===== src/rtl/bomb_placer_pkg.sv =====
// bomb_placer_pkg: bomb FSM states, sprite geometry, video defaults and grid-snap helper.
package bomb_placer_pkg;
   typedef enum logic [1:0] {IDLE, ARMED, EXPLODE} state_t;
   localparam int BOMB_SIZE    = 32;
   localparam int GRID_SHIFT   = 5;
   localparam int VID_SCREEN_W = 640;
   localparam int VID_SCREEN_H = 480;
   // Centre on the grid cell under the player, then keep the whole square on screen.
   function automatic logic [10:0] snap(input logic [10:0] p, input int lim);
      logic [11:0] s;
      s = ({1'b0, p} + 12'd16) & ~12'((1 << GRID_SHIFT) - 1);
      return (s > 12'(lim)) ? 11'(lim) : s[10:0];
   endfunction
endpackage


===== src/rtl/bomb_placer_if.sv =====
// bomb_placer_if: frame/keypad/pixel inputs and bomb sprite outputs of bomb_placer.
interface bomb_placer_if;
   logic        startOfFrame, placeBomb;
   logic [10:0] playerTopLeftX, playerTopLeftY, pixelX, pixelY;
   logic [10:0] offsetX, offsetY, bombTopLeftX, bombTopLeftY;
   logic        InsideRectangle, bombActive, explodePulse, blastActive;
   modport master (output startOfFrame, placeBomb, playerTopLeftX, playerTopLeftY, pixelX, pixelY,
                   input offsetX, offsetY, bombTopLeftX, bombTopLeftY,
                   input InsideRectangle, bombActive, explodePulse, blastActive);
   modport slave  (input startOfFrame, placeBomb, playerTopLeftX, playerTopLeftY, pixelX, pixelY,
                   output offsetX, offsetY, bombTopLeftX, bombTopLeftY,
                   output InsideRectangle, bombActive, explodePulse, blastActive);
endinterface


===== src/rtl/bomb_placer_square_hit_reg.sv =====
// square_hit_reg: registered hit test and pixel offset for a SIZE x SIZE sprite square.
module square_hit_reg
   import bomb_placer_pkg::*;
#(
   parameter int SIZE = BOMB_SIZE
) (
   input  logic        clk,
   input  logic        resetN,
   input  logic        i_en,
   input  logic [10:0] i_pixel_x,
   input  logic [10:0] i_pixel_y,
   input  logic [10:0] i_top_x,
   input  logic [10:0] i_top_y,
   output logic        o_inside,
   output logic [10:0] o_offset_x,
   output logic [10:0] o_offset_y
);
   logic [10:0] w_dx, w_dy;
   logic        w_hit;
   logic        r_inside;
   logic [10:0] r_off_x, r_off_y;
   assign w_dx  = i_pixel_x - i_top_x;
   assign w_dy  = i_pixel_y - i_top_y;
   assign w_hit = i_en && (i_pixel_x >= i_top_x) && (w_dx < 11'(SIZE))
                       && (i_pixel_y >= i_top_y) && (w_dy < 11'(SIZE));
   always_ff @(posedge clk or negedge resetN) begin
      if (!resetN) begin
         r_inside <= 1'b0;
         r_off_x  <= '0;
         r_off_y  <= '0;
      end else begin
         r_inside <= w_hit;
         r_off_x  <= w_hit ? w_dx : '0;
         r_off_y  <= w_hit ? w_dy : '0;
      end
   end
   assign o_inside   = r_inside;
   assign o_offset_x = r_off_x;
   assign o_offset_y = r_off_y;
endmodule


===== src/rtl/bomb_placer.sv =====
// bomb_placer: drops one grid-snapped bomb, runs its fuse and blast in frames, and draws it.
module bomb_placer
   import bomb_placer_pkg::*;
#(
   parameter int FUSE_FRAMES  = 120,
   parameter int BLAST_FRAMES = 30,
   parameter int SCREEN_W     = VID_SCREEN_W,
   parameter int SCREEN_H     = VID_SCREEN_H
) (
   input  logic         clk,
   input  logic         resetN,
   bomb_placer_if.slave bus
);
   state_t      r_state;
   logic [9:0]  r_fuse_cnt, r_blast_cnt;
   logic [10:0] r_bomb_x, r_bomb_y;
   logic        r_explode;
   logic        w_armed;
   assign w_armed = (r_state == ARMED);
   // Placement wins over a coincident frame pulse, so the fuse always runs a full count.
   always_ff @(posedge clk or negedge resetN) begin
      if (!resetN) begin
         r_state     <= IDLE;
         r_fuse_cnt  <= '0;
         r_blast_cnt <= '0;
         r_bomb_x    <= '0;
         r_bomb_y    <= '0;
         r_explode   <= 1'b0;
      end else begin
         r_explode <= 1'b0;
         case (r_state)
            IDLE: if (bus.placeBomb) begin
               r_bomb_x   <= snap(bus.playerTopLeftX, SCREEN_W - BOMB_SIZE);
               r_bomb_y   <= snap(bus.playerTopLeftY, SCREEN_H - BOMB_SIZE);
               r_fuse_cnt <= 10'(FUSE_FRAMES - 1);
               r_state    <= ARMED;
            end
            ARMED: if (bus.startOfFrame) begin
               if (r_fuse_cnt != '0) r_fuse_cnt <= r_fuse_cnt - 10'd1;
               else begin
                  r_explode   <= 1'b1;
                  r_blast_cnt <= 10'(BLAST_FRAMES - 1);
                  r_state     <= EXPLODE;
               end
            end
            EXPLODE: if (bus.startOfFrame) begin
               if (r_blast_cnt != '0) r_blast_cnt <= r_blast_cnt - 10'd1;
               else r_state <= IDLE;
            end
            default: r_state <= IDLE;
         endcase
      end
   end
   square_hit_reg #(.SIZE(BOMB_SIZE)) u_hit (
      .clk        (clk),
      .resetN     (resetN),
      .i_en       (w_armed),
      .i_pixel_x  (bus.pixelX),
      .i_pixel_y  (bus.pixelY),
      .i_top_x    (r_bomb_x),
      .i_top_y    (r_bomb_y),
      .o_inside   (bus.InsideRectangle),
      .o_offset_x (bus.offsetX),
      .o_offset_y (bus.offsetY)
   );
   assign bus.bombActive   = w_armed;
   assign bus.blastActive  = (r_state == EXPLODE);
   assign bus.explodePulse = r_explode;
   assign bus.bombTopLeftX = r_bomb_x;
   assign bus.bombTopLeftY = r_bomb_y;
endmodule


===== src/flat_wrapper.sv =====
// flat-port wrapper written by rule: the top's interface ports become plain ports
module bomb_placer_flat import bomb_placer_pkg::*;
#(
   parameter int FUSE_FRAMES  = 120,
   parameter int BLAST_FRAMES = 30,
   parameter int SCREEN_W     = VID_SCREEN_W,
   parameter int SCREEN_H     = VID_SCREEN_H
)
  (clk, resetN, bus_startOfFrame, bus_placeBomb, bus_playerTopLeftX, bus_playerTopLeftY, bus_pixelX, bus_pixelY, bus_offsetX, bus_offsetY, bus_bombTopLeftX, bus_bombTopLeftY, bus_InsideRectangle, bus_bombActive, bus_explodePulse, bus_blastActive);
  bomb_placer_if bus_i ();
  input  logic clk;
  input  logic resetN;
  input wire logic [$bits(bus_i.startOfFrame)-1:0] bus_startOfFrame;
  input wire logic [$bits(bus_i.placeBomb)-1:0] bus_placeBomb;
  input wire logic [$bits(bus_i.playerTopLeftX)-1:0] bus_playerTopLeftX;
  input wire logic [$bits(bus_i.playerTopLeftY)-1:0] bus_playerTopLeftY;
  input wire logic [$bits(bus_i.pixelX)-1:0] bus_pixelX;
  input wire logic [$bits(bus_i.pixelY)-1:0] bus_pixelY;
  output wire logic [$bits(bus_i.offsetX)-1:0] bus_offsetX;
  output wire logic [$bits(bus_i.offsetY)-1:0] bus_offsetY;
  output wire logic [$bits(bus_i.bombTopLeftX)-1:0] bus_bombTopLeftX;
  output wire logic [$bits(bus_i.bombTopLeftY)-1:0] bus_bombTopLeftY;
  output wire logic [$bits(bus_i.InsideRectangle)-1:0] bus_InsideRectangle;
  output wire logic [$bits(bus_i.bombActive)-1:0] bus_bombActive;
  output wire logic [$bits(bus_i.explodePulse)-1:0] bus_explodePulse;
  output wire logic [$bits(bus_i.blastActive)-1:0] bus_blastActive;
  assign bus_i.startOfFrame = bus_startOfFrame;
  assign bus_i.placeBomb = bus_placeBomb;
  assign bus_i.playerTopLeftX = bus_playerTopLeftX;
  assign bus_i.playerTopLeftY = bus_playerTopLeftY;
  assign bus_i.pixelX = bus_pixelX;
  assign bus_i.pixelY = bus_pixelY;
  assign bus_offsetX = bus_i.offsetX;
  assign bus_offsetY = bus_i.offsetY;
  assign bus_bombTopLeftX = bus_i.bombTopLeftX;
  assign bus_bombTopLeftY = bus_i.bombTopLeftY;
  assign bus_InsideRectangle = bus_i.InsideRectangle;
  assign bus_bombActive = bus_i.bombActive;
  assign bus_explodePulse = bus_i.explodePulse;
  assign bus_blastActive = bus_i.blastActive;
  bomb_placer #(.FUSE_FRAMES(FUSE_FRAMES), .BLAST_FRAMES(BLAST_FRAMES), .SCREEN_W(SCREEN_W), .SCREEN_H(SCREEN_H)) u_core (.clk(clk), .resetN(resetN), .bus(bus_i));
endmodule

===== config.mk =====
export PLATFORM = ihp-sg13g2
export DESIGN_NAME = bomb_placer_flat
export DESIGN_NICKNAME = d
export VERILOG_FILES = /design/src/rtl/bomb_placer_pkg.sv /design/src/rtl/bomb_placer_if.sv /design/src/rtl/bomb_placer_square_hit_reg.sv /design/src/rtl/bomb_placer.sv /design/src/flat_wrapper.sv
export SDC_FILE = /design/constraint.sdc
export NUM_CORES = 1
export LEC_CHECK = 0
export BUFFER_PORTS_ARGS = -buffer_cell sg13g2_buf_2
export CAP_MARGIN = 5
export CELL_PAD_IN_SITES_DETAIL_PLACEMENT = 1
export CELL_PAD_IN_SITES_GLOBAL_PLACEMENT = 1
export CORE_UTILIZATION = 35
export CTS_BUF_LIST = sg13g2_buf_4 sg13g2_buf_8
export CTS_CLUSTER_DIAMETER = 200
export DETAILED_ROUTE_END_ITERATION = 16
export PLACE_DENSITY_LB_ADDON = 0.1
export SLEW_MARGIN = 20
export SYNTH_ARGS = -nofsm -noshare
export SYNTH_HDL_FRONTEND = slang
export SYNTH_SLANG_ARGS = --single-unit

===== constraint.sdc =====
create_clock -name clk -period 1.3 [get_ports clk]
set_clock_uncertainty 0.2 [all_clocks]
set_input_delay 0.39 -clock clk [delete_from_list [all_inputs] [get_ports clk]]
set_output_delay 0.39 -clock clk [all_outputs]
set_load 0.02 [all_outputs]

==> results of run 1 <==
layout by cell type (no fill, tap or decap), types with 3 or more instances in the layout:
cell type / count
sg13g2_tielo: 25
sg13g2_buf_2: 78
sg13g2_nand2_1: 14
sg13g2_buf_8: 10
sg13g2_and3_1: 4
sg13g2_xnor2_1: 3
sg13g2_nor3_1: 13
sg13g2_dfrbpq_1: 41
sg13g2_a21o_1: 8
sg13g2_or4_1: 5
sg13g2_a22oi_1: 8
sg13g2_nand3_1: 11
sg13g2_nor3_2: 12
sg13g2_nand2b_1: 4
sg13g2_nor4_1: 6
sg13g2_buf_4: 17
sg13g2_xor2_1: 9
sg13g2_nor4_2: 5
sg13g2_a21oi_1: 13
sg13g2_nor2b_1: 3
sg13g2_buf_1: 35
sg13g2_nor2_1: 13
sg13g2_or2_1: 9
sg13g2_inv_1: 31
sg13g2_a221oi_1: 3
sg13g2_and2_1: 3
sg13g2_nand2b_2: 4
sg13g2_o21ai_1: 30
sg13g2_nand4_1: 4
sequential cells by signal, indices dropped and copies added, names as in the netlist:
signal	flops
u_core.bus.bombTopLeftY	4
u_core.bus.explodePulse	1
u_core.u_hit.o_offset_y	5
u_core.r_state	2
u_core.r_fuse_cnt	10
u_core.u_hit.o_inside	1
u_core.u_hit.o_offset_x	5
u_core.bus.bombTopLeftX	5
u_core.r_blast_cnt	10
where the power goes:
part	internal, mW	switching (mW)
Combinational	0.717	0.818
Sequential	2.15	0.142
Clock	0.266	0.318
per-layer routing:
metal   GRT usage, %  up-vias  routed length [um]
Metal1             -     1294                   -
Metal2          19.2     1077                6360
Metal4             0        0                  66
Metal5             0        -                   0
Metal3          10.1       17                4460
repair_timing:
| action | in CTS | in global routing |
|---|---|---|
| gates resized for setup | 30 | 19 |
| setup endpoints to repair | 14 | 41 |
| pin swaps | 8 | 11 |
| cloned | 0 | 0 |
| setup buffers | 8 | 5 |
cell type report:
| type | instances | area, um2 |
|---|---|---|
| Tie cell | 25 | 181 |
| Sequential cell | 43 | 2110 |
| Inverter | 28 | 167 |
| Timing Repair Buffer | 132 | 1360 |
| Clock buffer | 9 | 131 |
| Clock inverter | 5 | 27.2 |
| Multi-Input combinational cell | 194 | 2110 |
| Fill cell | 899 | 6230 |
worst max path at each step:
stage,start,endpoint,slack [ns],cells past startpoint
final,u_core.r_state[1],bus_bombActive,-0.05,4
after global placement,bus_pixelY[8],u_core.u_hit.o_offset_y[1],-0.26,8
after global routing,u_core.r_state[1],bus_bombActive,-0.12,4
after floorplan,bus_startOfFrame,u_core.r_blast_cnt[5],0.007,5
after CTS,u_core.r_state[1],bus_bombActive,-0.07,4
after detailed placement,bus_pixelY[8],u_core.u_hit.o_offset_x[4],-0.32,8
logic make-up (layout without fill, tap and decap cells):
group | after synthesis | count (layout) | share of synthesized area (%)
multiplexers | 1 | 1 | 0.407
AO/OA/AOI/OAI | 64 | 64 | 14.3
buffers and inverters | 59 | 174 | 8.74
XOR/XNOR | 12 | 12 | 3.90
other | 1 | 25 | 0.163
AND/OR/NAND/NOR | 117 | 117 | 25.2
flip-flops | 43 | 43 | 47.2
per-stage QoR:
| stage | total power [mW] | TNS (ns) | setup slack (ns) | utilization, % | hold slack, ns |
|---|---|---|---|---|---|
| after floorplan | 3.05 | 0 | 0.00665 | - | 0.0671 |
| after global placement | 3.58 | -3.95 | -0.264 | 44.6 | 0.0952 |
| after detailed placement | 3.62 | -4.38 | -0.315 | 44.6 | 0.100 |
| after CTS | 4.35 | -0.303 | -0.0718 | 48.3 | 0.0978 |
| after global routing | 4.69 | -1.76 | -0.121 | 49.4 | 0.0873 |
| final | 4.41 | -0.174 | -0.0480 | 49.4 | 0.103 |
critical path, cell delays in order, from the launching register on:
cell             delay [ns]
sg13g2_dfrbpq_2        0.20
sg13g2_nand2b_2        0.13
sg13g2_buf_8           0.10
sg13g2_inv_8           0.03
sg13g2_buf_16          0.06
==> impl_summary.md, run 1 <==
Clock network
The CTS tree is done. Counting every sink on the clock net gives 43. The root buffer cell is sg13g2_buf_4. After clock tree synthesis, the clock-pin slew on the worst setup and hold paths is 0.05 ns. The H-tree was split into 3 levels.

No sink is reached through more buffers than the 2 on the longest clock path. In this run, CTS created clock tree buffers numbering 9. At the later pin of the worst-skew pair, clock insertion delay measures 0.24 ns. After clock tree synthesis, the flow added hold-fix buffers numbering 0.

Logic synthesis
The number of synthesized register bits is 43. Of all cell types, the one taking the most synthesized area is sg13g2_dfrbpq_1. The most common cell in the synthesized netlist is sg13g2_dfrbpq_1. The number of warnings reported in the yosys synthesis log is 1. Summing the sequential cell areas from Yosys gives 47.2% of the chip area.

The synthesized design devotes to its leading area cell type 47.2% of total area. The cell area after synthesis is 4460 um2. The main flop type after synthesis is sg13g2_dfrbpq_1.

Synthesis produced 297 cells. Yosys attributes the largest share of cell area to sg13g2_dfrbpq_1, sg13g2_o21ai_1, sg13g2_nor3_1, sg13g2_buf_1, sg13g2_inv_1. The count of distinct cell types in the synthesized netlist is 30. The commonest cells after synthesis are sg13g2_dfrbpq_1, sg13g2_buf_1, sg13g2_o21ai_1. The post-synthesis area per instance is 15.0 um2.

STA
The max-slew violation total from the final report is 0. Static timing analysis puts the maximum clock frequency at 742 MHz. The post-layout worst setup margin is -0.0480 ns.

The number of max-fanout violations in the final report is 0. The slew at the pin closest to its max-slew limit is 0.267 ns. The minimum clock period after layout is 1.35 ns. The final hold violation count was 0. Setup repair after global routing could not meet its margin everywhere. The total of endpoints with negative setup slack in the final report is 7.

Headroom to the max-slew limit came out at 89.3%. The share of the clock period used by the worst path after layout is 104%.

Final layout
The cell area after layout is 6090 um2. The final-stage net count is 481. After the flow finishes, the layout carries non-filler instances totaling 436. The share of post-route cells with drive strength above 1 is 31.2%.

The number of antenna diodes in the final layout is 0. The growth of design area from synthesis to finish is 36.4%.

Power
Power spread over the standard cell area amounts to 725 nW/um2. The worst-case IR drop observed on VDD is 8.39 mV. For this design the static power due to leakage is 379 nW.

Floorplan
The initial utilization of the core area, before any placement, comes to 36.2%. The floorplan has 29 rows. The I/O pin count is 96. The count of inserted tapcells is 0. From left edge to right edge, the die measures 148 um. In this run the standard cell core region covers 12300 um2. In this run the vertical extent of the chip is 148 um. The floorplan step defined a die boundary enclosing 21900 um2.

Min path
The beginning of the worst hold path is u_core.r_fuse_cnt[9]. The number of stages on the worst hold path is 2. For hold timing, the worst endpoint is u_core.r_fuse_cnt[9]. In this run the worst hold path is classified as flip-flop to flip-flop.

Worst setup path
The critical path start-end classification is flip-flop to output pin. The worst setup path is launched from a flip-flop. The worst-case register-to-register setup slack is -0.03 ns.

At the worst endpoint, the required time is 0.71 ns. The critical path capture point type is an output pin. The critical-path maximum fanout is 3. The worst register-to-register path has a depth of 5. The end of the worst register-to-register path is u_core.r_fuse_cnt[6]. The arrival time of data at the critical path endpoint is 0.76 ns. In this run the critical register-to-register path is launched from u_core.r_fuse_cnt[3].

Detailed routing
The number of vias per cell is 5.48. The wire length per cell is 25.0 um. Before antenna repair, the detailed router went through 4 iterations. The sum of routed wire length over all layers is 10.9 mm. The residual DRC count is 0. The count of nets left with antenna violations once routing finished came out at 0. After the first detailed-routing iteration, the DRC count stood at 124. The total via count after detailed routing is 2388.

Status
The flow ran to the end, but the final reports show violations. The final reports fail on setup timing.

GRT
Entering global routing, the biggest net connects 9 pins. Summed over all layers, the global routing overflow is 0. The initial antenna violation count is 0. The via count of the first global-routing pass is 2643. The global-route usage over all layers is 7.05%. The first global-routing pass estimated 17.3 mm of wire.

Run
The number of violations of the max-capacitance limit is 0.

Placement
Summing all placed instances gives a cell area of 5500 um2. The final RePlAce weighted congestion is 0.520. Port buffering added 62 buffers. The detailed placement HPWL is 8.43 mm.

The placed cell count is 411.
No activity file was read; power rests on OpenSTA's default activity.
==> run 2: changes to the inputs <==
- clock period: 1.3 -> 1.15 ns (I/O delays scaled with it)
==> run 2 against run 1 <==
  * The flow still finishes with violations (setup timing)
  * Non-clock buffer count is 56 higher
  * Clock power is 13% higher
  * Sequential cell count stayed put
  * First-iteration DRC count is 16% higher
  * Final area is 12% higher
  * Critical path depth is 1 higher
  * Final cell count is 13% higher
  * Die area stayed put
  * Global-route usage is 0.18 points higher
  * Hold slack worse by 0.033 ns
  * Critical endpoint unchanged
  * Largest power group unchanged
==> impl_summary.md, run 2 (synthesis results as in run 1) <==
Floorplan
The effective utilization at floorplan is 36.2% (unchanged). The I/O pin count is 96 (unchanged). The x dimension of the die is 148 um (unchanged).

The number of cell rows was 29 (unchanged). The die extent in y is 148 um (unchanged). The count of inserted tapcells came to 0 (unchanged). The core box area is 12300 um2 (unchanged).

The full die area is 21900 um2 (unchanged).

Worst setup path
The cell depth of the worst setup path is 5 (was 4). The critical-path maximum fanout was 4 (was 3). Critical path, cell by cell: nand2b_2 -> buf_8 -> inv_8 -> buf_16 -> buf_16 (was nand2b_2 -> buf_8 -> inv_8 -> buf_16). The number of buffer and inverter instances along the worst setup path is 4 (was 3). The worst reg-to-reg path cell count was 7 (was 5).

The arrival time of data at the critical path endpoint is 0.79 ns (was 0.76 ns). The data required time of the critical path is 0.60 ns (was 0.71 ns). The critical path capture point type is an output pin (unchanged). The reg-to-reg critical path startpoint is u_core.r_state[1] (was u_core.r_fuse_cnt[3]). The critical path launch point is u_core.r_state[1] (unchanged). The sort of element at the start of the critical path is a flip-flop (unchanged).

The slowest library cell on the worst path is sg13g2_dfrbpq_2 (unchanged). Among the stages of the critical path, the cell type that occurs most often is sg13g2_buf_16. The cell family with the largest share of critical-path delay is buffers and inverters (was flip-flops). The critical path start-end classification is flip-flop to output pin (unchanged). The largest stage delay on the critical path is 0.20 ns (about the same).

Run
The number of violations of the max-capacitance limit is 0 (unchanged).

Status
Run status: complete, but fails checks (unchanged). Violations in the final reports: setup timing (unchanged).

Power
The power density normalized to cell area is 838 nW/um2 (was 725 nW/um2). The maximum vdd drop was 9.55 mV (was 8.39 mV). The total power of the final layout is 5.72 mW (was 4.41 mW). The leakage power figure was 335 nW (was 379 nW).

STA
The max-slew violation total from the final report is 0 (unchanged). Counting I/O delays and the setup requirement, the final critical path takes 1.33 ns. The relative max-transition margin is 92.8% (was 89.3%). The slew at the pin closest to its max-slew limit is 0.182 ns (was 0.267 ns). Derived from the worst setup path, the maximum achievable clock frequency is 749 MHz. The final hold violation count is 0 (unchanged). The share of the clock period used by the worst path after layout is 116%. The number of max-fanout violations in the final report is 0 (unchanged). Setup repair after global routing missed its margin: yes (unchanged). The total of endpoints with negative setup slack in the final report is 36 (was 7). The post-layout worst setup margin is -0.184 ns (was -0.0480 ns). The worst hold slack across all endpoints is 0.0702 ns (was 0.103 ns).

Clock network
The hold buffer count at CTS is 0 (unchanged). The clock buffer count from CTS is 9 (unchanged). The count of clock tree sinks is 43 (unchanged). The maximum count of clock buffers along a single path is 2 (unchanged). The CTS tree is done (unchanged). The number of H-tree levels came to 3 (unchanged). The root buffer cell is sg13g2_buf_4 (unchanged). The clock insertion delay at the later pin of the skew report is 0.23 ns (was 0.24 ns). The clock-pin slew on the worst setup and hold paths is 0.05 ns (about the same).

Final layout
The final-stage net count came to 537 (was 481). The number of inserted filler cells in the final layout is 886 (was 899). The cell area after layout is 6820 um2 (was 6090 um2). The most common library cell in the layout ignoring fill and taps is sg13g2_buf_1 (was sg13g2_buf_2). The share of post-route cells with drive strength above 1 is 31.7% (was 31.2%). The antenna diode count is 0 (unchanged). The area of the multi-input gates came to 2140 um2 (was 2110 um2). The growth of design area from synthesis to finish is 52.9% (was 36.4%).

The footprint of the flip-flops and latches was 2120 um2 (was 2110 um2). The post-layout instance count excluding filler cells came to 492 (was 436). Largest registers: u_core.r_blast_cnt x10, u_core.r_fuse_cnt x10 (unchanged). Most frequent cells in the layout: sg13g2_buf_1, sg13g2_buf_2, sg13g2_dfrbpq_1 (was sg13g2_buf_2, sg13g2_dfrbpq_1, sg13g2_buf_1).

Detailed routing
The total via count after detailed routing is 2656 (was 2388). The detailed router's first-iteration violation count is 144 (was 124). The number of vias per cell came to 5.40 (was 5.48). The remaining number of nets flagged by the antenna check after routing was 0 (unchanged). The sum of routed wire length over all layers was 12.3 mm (was 10.9 mm). The wire length per cell is 24.9 um (was 25.0 um).

The number of iterations in the first detailed-routing pass came to 4 (unchanged). The residual DRC count is 0 (unchanged).

Min path
The beginning of the worst hold path is bus_pixelX[3] (was u_core.r_fuse_cnt[9]). The worst min-delay path category is primary input to flip-flop (was flip-flop to flip-flop). The number of stages on the worst hold path came to 3 (was 2).

Placement
The number of buffers added on ports is 62 (unchanged). The detailed placement HPWL was 9.14 mm (was 8.43 mm). The placed standard-cell area was 5890 um2 (was 5500 um2). The final RePlAce weighted congestion is 0.523 (was 0.520). The placed cell count was 449 (was 411).

GRT
The via count of the first global-routing pass was 2822 (was 2643). The aggregate global routing overflow is 0 (unchanged). The global-route usage over all layers is 7.23% (was 7.05%). The global-route wire length before repair is 17.8 mm (was 17.3 mm). The initial antenna violation count came to 0 (unchanged). The maximum number of pins on one net before global-route repair was 9 (unchanged).
## run 2: final timing paths
| check | end | slack (ns) |
|---|---|---|
| min in group asynchronous | u_core.u_hit.o_offset_x[3] | 0.18 |
| worst max-delay path | bus_bombActive | -0.18 |
| worst max register to register | u_core.u_hit.o_offset_x[4] | -0.16 |
| max in group asynchronous | u_core.bus.bombTopLeftX[8] | 0.34 |
| worst min-delay path | u_core.u_hit.o_offset_x[3] | 0.07 |
| worst min register to register | u_core.bus.bombTopLeftX[8] | 0.13 |
## run 2: metrics by stage
step	setup TNS (ns)	util (%)	setup slack, ns
finish	-3.85	55.4	-0.184
floorplan	-1.22	-	-0.128
CTS	-3.57	52.3	-0.200
detailed placement	-7.84	47.8	-0.278
global placement	-7.31	47.8	-0.255
global route	-6.66	55.4	-0.244
## run 2: layout make-up
cell class / count / share of cell area (%)
tie: 25 / 2.66
clock inverter: 5 / 0.399
clock buffer: 9 / 1.91
sequential: 43 / 31.1
timing repair buffer: 188 / 30.1
inverter: 28 / 2.45
multi-input combinational: 194 / 31.4
## run 2: routing by layer
layer   GRT usage (%)  vias to the layer above  routed length (um)
Metal1              -                     1407                   -
Metal2           18.9                     1214                6940
Metal3           11.0                       35                5110
Metal4              0                        0                 222
Metal5              0                        -                   0
## run 2: what timing repair did
item | CTS | global route
setup buffers | 18 | 18
pin swaps | 21 | 15
cloned | 0 | 0
gates resized for setup | 39 | 36
endpoints found under the setup margin | 45 | 53
## run 2: worst register-to-register path, stage by stage, from the launching register on
cell             delay (ns)
sg13g2_dfrbpq_2        0.20
sg13g2_nand2b_2        0.12
sg13g2_buf_1           0.10
sg13g2_nor4_2          0.13
sg13g2_nand4_1         0.14
sg13g2_buf_4           0.13
sg13g2_buf_1           0.09
sg13g2_nor3_2          0.07
## run 2: power breakdown
group          internal, mW  total [mW]  switching [mW]
clock network         0.301       0.661           0.360
logic                  1.33        2.46            1.13
registers              2.45        2.60           0.151
total                  4.08        5.72            1.64
==> run 3: changes to the inputs <==
- CORE_UTILIZATION: 35 -> 38
- SYNTH_HIERARCHICAL: not set -> 1
==> run 3 against run 2 <==
  * The flow still finishes with violations (setup timing)
  * Combinational power fell by 2%
  * Hold slack improved by 0.027 ns
  * Clock-buffer cell count did not move
  * Setup slack got worse by 0.51 ns
==> impl_summary.md, run 3 <==
Status
Run status: complete, but fails checks (unchanged). Violations in the final reports: setup timing (unchanged).

Detailed routing
The routed length on Metal2 is 9.23 mm (was 6.94 mm). The sum of routed wire length over all layers is 16.3 mm (was 12.3 mm). The highest layer used for signal routing is Metal4 (unchanged). The detailed router's first-iteration violation count is 135 (was 144).

The total via count after detailed routing is 3814 (was 2656). The total Metal3 wirelength after detailed routing came to 6.78 mm (was 5.11 mm). The remaining number of nets flagged by the antenna check after routing came to 0 (unchanged). The number of iterations in the first detailed-routing pass is 4 (unchanged). The Metal4 routed wirelength is 325 um (was 222 um). The residual DRC count is 0 (unchanged).

The wire length per cell is 23.2 um (was 24.9 um). The number of vias per cell is 5.43 (was 5.40).

Logic synthesis
The share of the yosys chip area belonging to registers came to 35.5% (was 47.2%). The main flop type after synthesis is sg13g2_dfrbpq_1 (unchanged). The post-synthesis area per instance came to 14.0 um2 (was 15.0 um2). The fraction of synthesized cell area taken by the top area cell type is 35.5% (was 47.2%). The library cell with the highest instance count after synthesis is sg13g2_dfrbpq_1 (unchanged). The count of distinct cell types in the synthesized netlist is 37 (was 30).

The number of synthesized register bits came to 43 (unchanged). The cell area after synthesis was 5940 um2 (was 4460 um2). Top cells by area, synth: sg13g2_dfrbpq_1, sg13g2_o21ai_1, sg13g2_xnor2_1, sg13g2_nand2b_1, sg13g2_nor2b_1 (was sg13g2_dfrbpq_1, sg13g2_o21ai_1, sg13g2_nor3_1, sg13g2_buf_1, sg13g2_inv_1). The cell taking the most area after synthesis is sg13g2_dfrbpq_1 (unchanged).

The number of warnings reported in the yosys synthesis log is 5 (was 1). Most used standard cells in the synthesized netlist: sg13g2_dfrbpq_1, sg13g2_o21ai_1, sg13g2_buf_1, sg13g2_nand2_1, sg13g2_nand2b_1 (was sg13g2_dfrbpq_1, sg13g2_buf_1, sg13g2_o21ai_1). The post-synthesis instance total came to 424 (was 297).

Worst setup path
The largest stage delay on the critical path is 0.20 ns (about the same). The number of buffer and inverter instances along the worst setup path is 5 (was 4). The critical path start-end classification is flip-flop to flip-flop (was flip-flop to output pin). Critical path, cell by cell: nand2b_1 -> o21ai_1 -> buf_2 -> nor3_2 -> buf_1 -> nor3_1 -> a21oi_1 -> nor4_2 -> nand4_1 -> buf_4 -> buf_1 -> buf_8 -> nor3_2 (was nand2b_2 -> buf_8 -> inv_8 -> buf_16 -> buf_16).

The worst-case register-to-register setup slack is -0.70 ns (was -0.16 ns). The reg-to-reg critical path startpoint is u_core/bus.bombTopLeftY[6] (was u_core.r_state[1]). The cell family with the largest share of critical-path delay is buffers and inverters (unchanged).

The worst reg-to-reg path cell count is 13 (was 7). The end of the worst register-to-register path is u_core/u_hit/o_offset_x[1] (was u_core.u_hit.o_offset_x[4]). The data required time of the critical path is 1.07 ns (was 0.60 ns). The arrival time of data at the critical path endpoint is 1.76 ns (was 0.79 ns). The sort of element at the start of the critical path is a flip-flop (unchanged). The critical-path maximum fanout came to 8 (was 4). The critical path capture point type was a flip-flop (was output pin). The timing endpoint of the critical path is u_core/u_hit/o_offset_x[1] (was bus_bombActive).

The critical path launch point was u_core/bus.bombTopLeftY[6] (was u_core.r_state[1]). The slowest library cell on the worst path is sg13g2_dfrbpq_2 (unchanged). The cell depth of the worst setup path is 13 (was 5).

STA
The total of endpoints with negative setup slack in the final report is 49 (was 36). The share of the clock period used by the worst path after layout came to 161% (was 116%). The worst hold slack across all endpoints is 0.0967 ns (was 0.0702 ns). The relative max-transition margin is 89.3% (was 92.8%).

Setup repair after global routing missed its margin: yes (unchanged). The timing-limited maximum frequency is 541 MHz (was 749 MHz). The number of max-fanout violations in the final report is 0 (unchanged). The post-layout worst setup margin is -0.699 ns (was -0.184 ns).

The max-slew violation total from the final report is 0 (unchanged). The final hold violation count is 0 (unchanged). The slew at the pin closest to its max-slew limit is 0.268 ns (was 0.182 ns). The minimum clock period after layout came to 1.85 ns (was 1.33 ns).

Power
The share of total power in the clock network was 12.6% (was 11.6%). The leakage power figure is 351 nW (was 335 nW). The power density normalized to cell area is 610 nW/um2 (was 838 nW/um2). The switching power total is 1.62 mW (was 1.64 mW).

The switching fraction of total power is 29.3% (was 28.7%). The register share of total power came to 44.0% (was 45.5%). The internal portion of total power is 3.91 mW (was 4.08 mW). The share of total power in combinational logic was 43.3% (was 43.0%). The maximum vdd drop came to 8.35 mV (was 9.55 mV).

Final layout
The share of post-route cells with drive strength above 1 came to 26.6% (was 31.7%). The cell area after layout came to 9060 um2 (was 6820 um2). The final-stage net count is 748 (was 537). Most frequent cells in the layout: sg13g2_buf_1, sg13g2_buf_2, sg13g2_tielo (was sg13g2_buf_1, sg13g2_buf_2, sg13g2_dfrbpq_1). The antenna diode count is 0 (unchanged). The growth of design area from synthesis to finish is 52.6% (was 52.9%).

The most common library cell in the layout ignoring fill and taps is sg13g2_buf_1 (unchanged). The number of inserted filler cells in the final layout came to 1103 (was 886). Largest registers: u_core/r_blast_cnt x10, u_core/r_fuse_cnt x10 (was u_core.r_blast_cnt x10, u_core.r_fuse_cnt x10). The post-route core utilization is 60.3% (was 55.4%).

Floorplan
The core box area is 15000 um2 (was 12300 um2). The number of cell rows is 32 (was 29). The x dimension of the die is 160 um (was 148 um).

The effective utilization at floorplan is 39.5% (was 36.2%). The full die area is 25600 um2 (was 21900 um2). The I/O pin count was 96 (unchanged). The count of inserted tapcells is 0 (unchanged). The die extent in y is 160 um (was 148 um).

Clock network
The clock buffer count from CTS came to 9 (unchanged). The number of H-tree levels is 3 (unchanged). The CTS tree is done (unchanged).

The root buffer cell is sg13g2_buf_4 (unchanged). The clock insertion delay at the later pin of the skew report is 0.24 ns (was 0.23 ns). The count of clock tree sinks was 43 (unchanged). The maximum count of clock buffers along a single path came to 2 (unchanged). The clock-pin slew on the worst setup and hold paths is 0.05 ns (about the same).

Placement
The detailed placement HPWL is 12.4 mm (was 9.14 mm). The number of buffers added on ports is 62 (unchanged). The final RePlAce weighted congestion is 0.527 (was 0.523). The placed standard-cell area came to 7940 um2 (was 5890 um2).

GRT
The maximum number of pins on one net before global-route repair is 9 (unchanged). The aggregate global routing overflow came to 0 (unchanged). The global-route usage over all layers is 8.39% (was 7.23%). The global-route wire length before repair came to 25.3 mm (was 17.8 mm). The via count of the first global-routing pass came to 4002 (was 2822).

The initial antenna violation count is 0 (unchanged).

Min path
The worst min-delay path category is primary input to flip-flop (unchanged). The beginning of the worst hold path is bus_placeBomb (was bus_pixelX[3]).

Run
The number of violations of the max-capacitance limit is 0 (unchanged).
## run 3: cell types whose count changed after synthesis, sizes merged, moves of 7 or more
| cell | before | now |
|---|---|---|
| nor2b | 4 | 23 |
| nand2b | 8 | 26 |
| xnor2 | 3 | 21 |
| nand2 | 14 | 27 |
| a22oi | 8 | 17 |
| nor2 | 15 | 23 |
| nor4 | 11 | 19 |
| a21o | 8 | 15 |
| inv | 28 | 21 |
| or3 | 2 | 9 |
## run 3: worst min-delay path, stage by stage
cell	delay, ns
sg13g2_buf_2	0.06
sg13g2_nor2_1	0.06
sg13g2_nor3_1	0.04
## run 3: cell families after synthesis
kind of cell           Yosys count  share of synthesized area (%)
AO/OA/AOI/OAI                   90                           15.6
XOR/XNOR                        26                           6.36
buffers and inverters           52                           6.05
flip-flops                      43                           35.5
multiplexers                     5                           1.53
other                            2                          0.244
AND/OR/NAND/NOR                206                           34.8
## run 3: what timing repair did
action,4_1_cts,5_1_grt
resized for setup,63,51
setup endpoints to repair,54,54
setup buffers,24,25
pin swaps,28,31
hold buffers,0,0
## run 3: layer usage
metal,global-route usage [%],vias to the layer above
Metal5,0,-
Metal3,12.5,68
Metal4,0.141,0
Metal1,-,2022
Metal2,22.2,1724
## run 3: power groups by stage
stage	clock (mW)	sequential, mW	combinational (mW)
2_1_floorplan	0	2.52	0.941
3_3_place_gp	0	2.42	1.71
3_5_place_dp	0	2.43	1.77
4_1_cts	0.709	2.42	2.16
5_1_grt	0.784	2.46	2.60
6_report	0.698	2.44	2.40
## run 3: final cells by class
cell class	instances	area [um2]	area share (%)
Inverter	21	116	1.28
Sequential cell	43	2130	23.5
Clock inverter	5	27.2	0.300
Tie cell	58	421	4.64
Multi-Input combinational cell	327	3680	40.6
Clock buffer	9	131	1.44
Timing Repair Buffer	240	2560	28.3
## run 3: how the worst min path moves through the flow
| stage | slack (ns) | to | cells after the start |
|---|---|---|---|
| 2_1_floorplan | 0.08 | u_core/r_fuse_cnt[9] | 2 |
| 3_3_place_gp | 0.12 | u_core/r_blast_cnt[6] | 2 |
| 3_5_place_dp | 0.12 | u_core/r_blast_cnt[6] | 2 |
| 4_1_cts | 0.07 | u_core/r_state[0] | 3 |
| 5_1_grt | 0.09 | u_core/r_state[0] | 3 |
| 6_report | 0.1 | u_core/r_state[0] | 3 |
## run 3: metrics by stage
stage	power, mW	setup TNS [ns]	std cells	worst slack, ns
6_report	5.53	-12.53	703	-0.699
5_1_grt	5.84	-16.70	703	-0.836
4_1_cts	5.29	-10.39	687	-0.599
3_3_place_gp	4.12	-13.59	654	-0.745
3_5_place_dp	4.20	-14.76	654	-0.779
2_1_floorplan	3.46	-7.72	480	-0.576
